`config.mk`:
```
export PLATFORM = ihp-sg13g2
export DESIGN_NAME = sram_fifo_ctrl_flat
export DESIGN_NICKNAME = d
export VERILOG_FILES = /design/src/rtl/sram_fifo_ctrl_if.sv /design/src/rtl/sram_fifo_ctrl.sv /design/src/flat_wrapper.sv
export SDC_FILE = /design/constraint.sdc
export NUM_CORES = 1
export LEC_CHECK = 0
export BUFFER_PORTS_ARGS = -buffer_cell sg13g2_buf_4
export CELL_PAD_IN_SITES_DETAIL_PLACEMENT = 0
export CELL_PAD_IN_SITES_GLOBAL_PLACEMENT = 1
export CORE_MARGIN = 17
export CORE_UTILIZATION = 45
export DETAILED_ROUTE_END_ITERATION = 6
export MAX_ROUTING_LAYER = Metal4
export PLACE_DENSITY = 0.84
export SYNTH_ARGS = -nofsm -noshare
export SYNTH_HDL_FRONTEND = slang
export SYNTH_SLANG_ARGS = --single-unit
```
`constraint.sdc`:
```
create_clock -name clk -period 3.2 [get_ports clk]
set_input_delay 0.96 -clock clk [delete_from_list [all_inputs] [get_ports clk]]
set_output_delay 0.96 -clock clk [all_outputs]
set_load 0.01 [all_outputs]
```
`src/rtl/sram_fifo_ctrl_if.sv`:
```
// rtl/sram_fifo_ctrl_if.sv - request, sram drive and status signals of the sram FIFO controller
interface sram_fifo_ctrl_if #(
    parameter int addr_width = 6
);
    // requests from the producer/consumer side
    logic                  wr_en;
    logic                  rd_en;
    logic                  err_clr;
    // strobes and addresses toward the dual-port sram
    logic                  sram_wr_en;
    logic [addr_width-1:0] sram_wr_addr;
    logic                  sram_rd_en;
    logic [addr_width-1:0] sram_rd_addr;
    // status
    logic                  rd_valid;
    logic                  full;
    logic                  empty;
    logic                  almost_full;
    logic                  almost_empty;
    logic [addr_width:0]   count;
    logic                  overflow;
    logic                  underflow;

    modport master (
        output wr_en, rd_en, err_clr,
        input  sram_wr_en, sram_wr_addr, sram_rd_en, sram_rd_addr,
        input  rd_valid, full, empty, almost_full, almost_empty, count,
        input  overflow, underflow
    );

    modport slave (
        input  wr_en, rd_en, err_clr,
        output sram_wr_en, sram_wr_addr, sram_rd_en, sram_rd_addr,
        output rd_valid, full, empty, almost_full, almost_empty, count,
        output overflow, underflow
    );
endinterface

```
`src/rtl/sram_fifo_ctrl.sv`:
```
// rtl/sram_fifo_ctrl.sv - single-clock FIFO controller using a dual-port sram as backing store
module sram_fifo_ctrl #(
    parameter int addr_width       = 6,
    parameter int depth            = 64,
    parameter int almost_full_gap  = 50,
    parameter int almost_empty_gap = 20
) (
    input  logic             clk,
    input  logic             rst_n,
    sram_fifo_ctrl_if.slave  bus
);
    localparam logic [addr_width:0]   depth_c  = (addr_width+1)'(depth);
    localparam logic [addr_width:0]   af_c     = (addr_width+1)'(almost_full_gap);
    localparam logic [addr_width:0]   ae_c     = (addr_width+1)'(almost_empty_gap);
    localparam logic [addr_width-1:0] last_ptr = addr_width'(depth - 1);

    logic [addr_width-1:0] wr_ptr;
    logic [addr_width-1:0] rd_ptr;
    logic [addr_width:0]   count_q;
    logic                  rd_valid_q;
    logic                  overflow_q;
    logic                  underflow_q;
    logic                  full_w;
    logic                  empty_w;
    logic                  push;
    logic                  pop;

    // Flags come from the count register only, so requests never reach them combinationally.
    assign full_w  = (count_q == depth_c);
    assign empty_w = (count_q == '0);

    // A request is accepted only against registered state; a pop never sees a same-cycle push.
    assign push = bus.wr_en & ~full_w;
    assign pop  = bus.rd_en & ~empty_w;

    assign bus.sram_wr_en   = push;
    assign bus.sram_wr_addr = wr_ptr;
    assign bus.sram_rd_en   = pop;
    assign bus.sram_rd_addr = rd_ptr;
    assign bus.rd_valid     = rd_valid_q;
    assign bus.full         = full_w;
    assign bus.empty        = empty_w;
    assign bus.almost_full  = (count_q >= af_c);
    assign bus.almost_empty = (count_q <= ae_c);
    assign bus.count        = count_q;
    assign bus.overflow     = overflow_q;
    assign bus.underflow    = underflow_q;

    // Pointers wrap explicitly at depth-1 so depth need not be a power of two.
    always_ff @(posedge clk or negedge rst_n) begin
        if (!rst_n) begin
            wr_ptr <= '0;
            rd_ptr <= '0;
        end else begin
            if (push) wr_ptr <= (wr_ptr == last_ptr) ? '0 : wr_ptr + 1'b1;
            if (pop)  rd_ptr <= (rd_ptr == last_ptr) ? '0 : rd_ptr + 1'b1;
        end
    end

    // Occupancy moves only when exactly one side is accepted.
    always_ff @(posedge clk or negedge rst_n) begin
        if (!rst_n) begin
            count_q <= '0;
        end else begin
            case ({push, pop})
                2'b10:   count_q <= count_q + 1'b1;
                2'b01:   count_q <= count_q - 1'b1;
                default: count_q <= count_q;
            endcase
        end
    end

    // rd_valid is the registered pop, lining up with the sram read data one cycle later.
    always_ff @(posedge clk or negedge rst_n) begin
        if (!rst_n) rd_valid_q <= 1'b0;
        else        rd_valid_q <= pop;
    end

    // Sticky error flags; a new error event outranks a clear in the same cycle.
    always_ff @(posedge clk or negedge rst_n) begin
        if (!rst_n) begin
            overflow_q  <= 1'b0;
            underflow_q <= 1'b0;
        end else begin
            if (bus.wr_en & full_w)  overflow_q  <= 1'b1;
            else if (bus.err_clr)    overflow_q  <= 1'b0;
            if (bus.rd_en & empty_w) underflow_q <= 1'b1;
            else if (bus.err_clr)    underflow_q <= 1'b0;
        end
    end
endmodule
```
`src/flat_wrapper.sv`:
```
// flat-port wrapper written by rule: the top's interface ports become plain ports
module sram_fifo_ctrl_flat 
#(
    parameter int addr_width       = 6,
    parameter int depth            = 64,
    parameter int almost_full_gap  = 50,
    parameter int almost_empty_gap = 20
)
  (clk, rst_n, bus_wr_en, bus_rd_en, bus_err_clr, bus_sram_wr_en, bus_sram_wr_addr, bus_sram_rd_en, bus_sram_rd_addr, bus_rd_valid, bus_full, bus_empty, bus_almost_full, bus_almost_empty, bus_count, bus_overflow, bus_underflow);
  sram_fifo_ctrl_if #(.addr_width(addr_width)) bus_i ();
  input  logic clk;
  input  logic rst_n;
  input wire logic [$bits(bus_i.wr_en)-1:0] bus_wr_en;
  input wire logic [$bits(bus_i.rd_en)-1:0] bus_rd_en;
  input wire logic [$bits(bus_i.err_clr)-1:0] bus_err_clr;
  output wire logic [$bits(bus_i.sram_wr_en)-1:0] bus_sram_wr_en;
  output wire logic [$bits(bus_i.sram_wr_addr)-1:0] bus_sram_wr_addr;
  output wire logic [$bits(bus_i.sram_rd_en)-1:0] bus_sram_rd_en;
  output wire logic [$bits(bus_i.sram_rd_addr)-1:0] bus_sram_rd_addr;
  output wire logic [$bits(bus_i.rd_valid)-1:0] bus_rd_valid;
  output wire logic [$bits(bus_i.full)-1:0] bus_full;
  output wire logic [$bits(bus_i.empty)-1:0] bus_empty;
  output wire logic [$bits(bus_i.almost_full)-1:0] bus_almost_full;
  output wire logic [$bits(bus_i.almost_empty)-1:0] bus_almost_empty;
  output wire logic [$bits(bus_i.count)-1:0] bus_count;
  output wire logic [$bits(bus_i.overflow)-1:0] bus_overflow;
  output wire logic [$bits(bus_i.underflow)-1:0] bus_underflow;
  assign bus_i.wr_en = bus_wr_en;
  assign bus_i.rd_en = bus_rd_en;
  assign bus_i.err_clr = bus_err_clr;
  assign bus_sram_wr_en = bus_i.sram_wr_en;
  assign bus_sram_wr_addr = bus_i.sram_wr_addr;
  assign bus_sram_rd_en = bus_i.sram_rd_en;
  assign bus_sram_rd_addr = bus_i.sram_rd_addr;
  assign bus_rd_valid = bus_i.rd_valid;
  assign bus_full = bus_i.full;
  assign bus_empty = bus_i.empty;
  assign bus_almost_full = bus_i.almost_full;
  assign bus_almost_empty = bus_i.almost_empty;
  assign bus_count = bus_i.count;
  assign bus_overflow = bus_i.overflow;
  assign bus_underflow = bus_i.underflow;
  sram_fifo_ctrl #(.addr_width(addr_width), .depth(depth), .almost_full_gap(almost_full_gap), .almost_empty_gap(almost_empty_gap)) u_core (.clk(clk), .rst_n(rst_n), .bus(bus_i));
endmodule
```
==> results.yml, run 1 <==
setup_path:
  cp_num_cells: 5
  r2r_setup_slack_ps: 1840
  crit_buf_inv: 4
  worstSetupPathType: "input port to primary output"
  ff2ff_path_depth: 8
  end_kind: "primary output"
  reg2reg_from: "u_core.bus.count[3]$_DFFE_PN0P_"
  crit_path_frequent_cell: "buf_4"
  path_delay_family: "buffers and inverters"
  startpoint: "bus_rd_en"
  crit_required_ps: 2240
  arrival_ps: 1460
  critical_path.max_stage_delay_ps: 210
  cp_cell_sequence: "buf_4 > inv_1 > a21o_2 > inv_8 > buf_4"
  crit_slowest_cell: "a21o_2"
  startpoint_type: "input port"
  crit_path_max_fanout: 6
place:
  pre_cts_ws_ps: 789.6
  numPortBuffers: 32
  place_area_um2: 2702
  place.gp.congestion: 0.6166
  dp_hpwl_um: 3354
floorplan:
  die_w_um: 105.6
  num_rows: 18
  design.core.area_um2: 4834
  nWellTaps: 0
  num_io_pins: 33
  die-area_um2: 11140
  die_y_um: 105.6
  start_util_pct: 47.67
logic_synthesis:
  synth_cells: 128
  synth_area_per_cell_um2: 18.00
  synth_top_area_share_pct: 46.77
  synth.area.top_cells: "dfrbpq_1 (47%), xnor2_1 (8.2%), nand3_1 (3.5%)"
  synth.largest_area_cell: "dfrbpq_1"
  synth_cell_types: 33
  ys.flop_type: "dfrbpq_1"
  ys_ff_latch: 22
  syn-cell-area_um2: 2304
  syn-num-nets: 133
  yosys_warnings: 1
  ys_seq_area_share_pct: 46.77
cells_and_area:
  final_net_count: 176
  fillCellCount: 266
  area_growth_pct: 20.87
  diodes: 0
  drive_gt1_share_pct: 26.32
  design_area_um2: 2785
worst_hold_path:
  min-delay-path-class: "flop to flop"
  hold_depth: 1
  hold_path_startpoint: "u_core.bus.sram_wr_addr[5]$_DFFE_PN0P_"
pwr:
  pwr-share-seq_pct: 52.1
  combPwrFrac_pct: 37.8
  internal-power_w: 0.0008303
  power.total_w: 0.001176
  power.share.clock_pct: 10.1
  switching_share_pct: 29.38
  pwr_density_cell_nw_per_um2: 422.2
  power_switching_w: 0.0003455
  p_leak_nw: 145.1
  irDropWorstVdd_v: 0.002443
sta:
  relSlewSlack_pct: 89.23
  rsz0062_at_grt: "false"
  drv_fanout: 0
  fin_ws_ps: 782.6
  hold_violations: 0
  skew_ps: 1.875
  worst_pin_slew_ps: 270.2
  drv_slew: 0
  finalCritPeriodShare_pct: 75.54
  period_minus_slack_ps: 2417
  fmax_mhz: 413.7
  setup_viol: 0
  setup_tns_ps: 0
  fin_hold_ws_ps: 287.6
clocking:
  cts_resized: 0
  cts_setup_buffers: 0
  cts.clk_slew.worst_paths_ps: 40
  cts_htree_levels: 2
  clock_path_buffers: 2
  clk-insertion-delay-late_ps: 190
  cts_tree: "built"
  cts_root_buf: "buf_4"
  cts.sinks: 22
  cts_hold_buf: 0
  cts_buffers: 5
routing:
  drc: 0
  via_count: 1034
  viasPerCell: 6.047
  first_pass_iters: 4
  drt_iter0_markers: 52
  ant_nets: 0
  post_drt_wl_per_cell_um: 24.25
  drt_wl_total_um: 4147
global_routing:
  grt.overflow.total: 0
  grt_usage_pct: 7.901
  grt_first_pass_wirelength_um: 7020
  antenna_found_initial: 0
  grt_pass1_vias: 1093
  grt_max_degree: 9
outcome:
  outcome: "finished, final reports clean"
flow_run:
  cap_violations: 0
per-layer routing:
| metal | vias up | wire length (um) | GRT usage [%] |
|---|---|---|---|
| Metal1 | 547 | - | - |
| Metal2 | 470 | 2262 | 14.64 |
| Metal3 | 17 | 1835 | 8.775 |
| Metal4 | 0 | 49 | 0 |
| Metal5 | - | 0 | - |
flip-flops by register name (all words and copies together) (netlist names):
name and cells:
u_core.bus.sram_wr_addr 6, u_core.bus.overflow 1, u_core.bus.rd_valid 1, u_core.bus.underflow 1
u_core.bus.sram_rd_addr 6, u_core.bus.count 7
Yosys cell counts (3+ instances only):
cell       n
a21oi_1    6
and2_1     5
buf_8      3
dfrbpq_1  22
inv_1      6
nand2_1    9
nand3_1    9
nand4_1    4
nor2_1     4
nor4_1     5
o21ai_1    9
or2_1      3
xnor2_1   13
xor2_1     5
cell families (layout without fill, tap and decap cells):
logic type,count (synthesis),in the layout,synth area share [%]
AOI/OAI and AO/OA,21,21,9.369
and+or+nand+nor,51,51,22.36
muxes,2,2,1.575
xor gates and xnor gates,18,18,11.34
DFF,22,22,46.77
buffers and inverters,14,57,8.583
area by class of cell:
cell class              instances  area, um^2  area share [%]
flip-flops and latches         22        1078           38.70
inverters                       7       50.80           1.824
clock buffers                   5       72.58           2.606
multi-input cells              92        1029           36.94
repair buffers                 43       544.3           19.54
clock inverters                 2       10.89          0.3909
path summary, 6_finish.rpt:
| path | endpoint |
|---|---|
| setup / recovery | bus_sram_rd_en |
| hold / removal | u_core.bus.sram_wr_addr[5]$_DFFE_PN0P_ |
| setup reg to reg | u_core.bus.count[6]$_DFFE_PN0P_ |
| hold reg to reg | u_core.bus.sram_wr_addr[5]$_DFFE_PN0P_ |
| max in group asynchronous | u_core.bus.sram_wr_addr[1]$_DFFE_PN0P_ |
| min in group asynchronous | u_core.bus.sram_rd_addr[2]$_DFFE_PN0P_ |
cell usage in the layout, fill, tap and decap left out, drive strengths merged:
master / n
or2: 3
a21o: 4
and4: 2
nor2: 4
nor2b: 1
nand3: 9
a221oi: 1
nand2: 10
nand4: 4
and2: 5
nand2b: 1
inv: 9
nand3b: 1
buf: 48
o21ai: 9
mux2: 2
or3: 1
xor2: 5
xnor2: 13
nor4: 7
a21oi: 6
dfrbpq: 22
nor3: 3
a22oi: 1
through the flow:
stage	cells	util (%)
after floorplan	128	-
after global placement	164	55.89
after detailed placement	164	55.89
after CTS	171	57.62
after global routing	171	57.62
final	171	57.62
power groups by stage:
stage                     Sequential, W  Combinational [W]  Clock (W)
after detailed placement       0.000618           0.000448          0
final                          0.000613           0.000445   0.000119
after global routing           0.000628           0.000489   0.000132
after global placement         0.000612           0.000443          0
after CTS                      0.000614           0.000450   0.000122
after floorplan                0.000639           0.000257          0
No activity file was read; power rests on OpenSTA's default activity.
==> run 2: changes to the inputs <==
--- a/config.mk
+++ b/config.mk
@@ -9,10 +9,10 @@
 export CELL_PAD_IN_SITES_DETAIL_PLACEMENT = 0
 export CELL_PAD_IN_SITES_GLOBAL_PLACEMENT = 1
 export CORE_MARGIN = 17
-export CORE_UTILIZATION = 45
+export CORE_UTILIZATION = 39
 export DETAILED_ROUTE_END_ITERATION = 6
 export MAX_ROUTING_LAYER = Metal4
-export PLACE_DENSITY = 0.84
+export PLACE_DENSITY = 0.77
 export SYNTH_ARGS = -nofsm -noshare
 export SYNTH_HDL_FRONTEND = slang
 export SYNTH_SLANG_ARGS = --single-unit
==> constraint.sdc (replaced) <==
create_clock -name clk -period 2.1 [get_ports clk]
set_input_delay 0.63 -clock clk [delete_from_list [all_inputs] [get_ports clk]]
set_output_delay 0.63 -clock clk [all_outputs]
set_load 0.01 [all_outputs]
==> results.yml, run 2 (synthesis results as in run 1) <==
global_routing:
  grt-busiest-layer: "Metal2"
  antenna_found_initial: 0
  grt_use_metal3_pct: 7.805
  grt_usage_pct: 7.029
  grt_first_pass_wirelength_um: 6919
  grt_max_degree: 9
  use_metal4_pct: 0
  grt.overflow.total: 0
  grt_pass1_vias: 1059
  metal2_usage_pct: 13.02
sta:
  skew_ps: 4.303
  finalCritPeriodShare_pct: 83.58
  rsz0062_at_grt: "false"
  hold_violations: 0
  relSlewSlack_pct: 89.34
  drv_slew: 0
  setup_viol: 0
  period_minus_slack_ps: 1755
  drv_fanout: 0
  worst_pin_slew_ps: 267.3
  setup_tns_ps: 0
  fmax_mhz: 569.7
setup_path:
  startpoint_type: "flop"
  crit_path_max_fanout: 7
  crit_required_ps: 1470
  crit_slowest_cell: "dfrbpq_1"
  critical_path.max_stage_delay_ps: 230
  cp_cell_sequence: "nor4_2 > nand3_1 > and2_1 > buf_4"
  r2r_setup_slack_ps: 660
  arrival_ps: 1130
  end_kind: "primary output"
  worstSetupPathType: "flop to primary output"
floorplan:
  num_io_pins: 33
  die-area_um2: 12290
  nWellTaps: 0
  num_rows: 19
  design.core.area_um2: 5481
  die_w_um: 110.9
  start_util_pct: 42.04
  die_y_um: 110.9
cells_and_area:
  drive_gt1_share_pct: 26.32
  final_cell_mix: "buf_4 (37), dfrbpq_1 (22), xnor2_1 (13)"
  design_area_um2: 2785
  area_growth_pct: 20.87
  largest_reg_flops: 7
  mostFrequentLayoutCell: "buf_4"
  diodes: 0
  fin_cells: 171
  final_net_count: 176
routing:
  drt_iter0_markers: 108
  via_count: 1008
  drc: 0
  drt_wl_total_um: 4084
  post_drt_wl_per_cell_um: 23.88
  viasPerCell: 5.895
  first_pass_iters: 4
  ant_nets: 0
pwr:
  switching_share_pct: 28.91
  power_switching_w: 0.0005146
  combPwrFrac_pct: 37.1
  power.share.clock_pct: 10.0
  irDropWorstVdd_v: 0.002825
  pwr-share-seq_pct: 53.0
  pwr_density_cell_nw_per_um2: 639.1
  internal-power_w: 0.001265
  p_leak_nw: 183.1
flow_run:
  cap_violations: 0
clocking:
  cts_tree: "built"
  clk-insertion-delay-late_ps: 190
  cts_htree_levels: 2
  cts_buffers: 5
  cts_setup_buffers: 0
  cts.clk_slew.worst_paths_ps: 40
  cts_hold_buf: 0
  cts_resized: 0
  cts.sinks: 22
  cts_root_buf: "buf_4"
  clock_path_buffers: 2
place:
  place_area_um2: 2702
  numPortBuffers: 32
  dpl.cell_count: 164
  place.gp.congestion: 0.5788
  dp_hpwl_um: 3318
worst_hold_path:
  min-delay-path-class: "flop to flop"
outcome:
  outcome: "finished, final reports clean"
## run 2: cell counts in the layout (fill, tap and decap cells not counted)
Identical to the previous run, type by type.
## run 2: worst max-delay path, delay by kind of cell (launching register included)
kind	cells	cell delay, ps
and+or+nand+nor	3	600
buffers and inverters	1	110
DFF	1	230
## run 2: final timing paths
| check | from | endpoint | cells past startpoint |
|---|---|---|---|
| min in group asynchronous | rst_n | u_core.bus.count[0]$_DFFE_PN0P_ | 1 |
| hold / removal | u_core.bus.sram_wr_addr[5]$_DFFE_PN0P_ | u_core.bus.sram_wr_addr[5]$_DFFE_PN0P_ | 1 |
| setup / recovery | u_core.bus.count[2]$_DFFE_PN0P_ | bus_sram_wr_en | 4 |
| setup reg to reg | u_core.bus.count[0]$_DFFE_PN0P_ | u_core.bus.sram_rd_addr[5]$_DFFE_PN0P_ | 8 |
| hold reg to reg | u_core.bus.sram_wr_addr[5]$_DFFE_PN0P_ | u_core.bus.sram_wr_addr[5]$_DFFE_PN0P_ | 1 |
| max in group asynchronous | rst_n | u_core.bus.sram_wr_addr[4]$_DFFE_PN0P_ | 2 |
## run 2: area by class of cell
class	count	area, um^2
inverter	7	50.80
clock inverter	2	10.89
clock buffer	5	72.58
sequential	22	1078
fill	330	2696
timing repair buffer	43	544.3
multi-input combinational	92	1029
## run 2: metrics by stage
stage / power [W] / hold WS [ps] / setup slack, ps / util, %
global route: 0.001905 / 299.7 / 239.7 / 50.81
finish: 0.001780 / 282.9 / 344.7 / 50.81
CTS: 0.001804 / 287.9 / 322.6 / 50.81
global placement: 0.001617 / 274.4 / 364.3 / 49.29
floorplan: 0.001365 / 285.5 / 509.0 / -
detailed placement: 0.001624 / 275.2 / 347.2 / 49.29
## run 2: power groups by stage
stage / logic, W / clock network (W) / registers (W)
2_1_floorplan: 0.000391 / 0 / 0.000974
3_3_place_gp: 0.000668 / 0 / 0.000950
4_1_cts: 0.000674 / 0.000184 / 0.000947
3_5_place_dp: 0.000671 / 0 / 0.000953
6_report: 0.000660 / 0.000177 / 0.000943
5_1_grt: 0.000735 / 0.000202 / 0.000968
## run 2: per-layer routing
metal	vias up	wire length [um]	share of wire (%)
Metal1	549	-	-
Metal2	441	2221	54
Metal5	-	0	0
Metal4	0	81	2.0
Metal3	18	1781	44
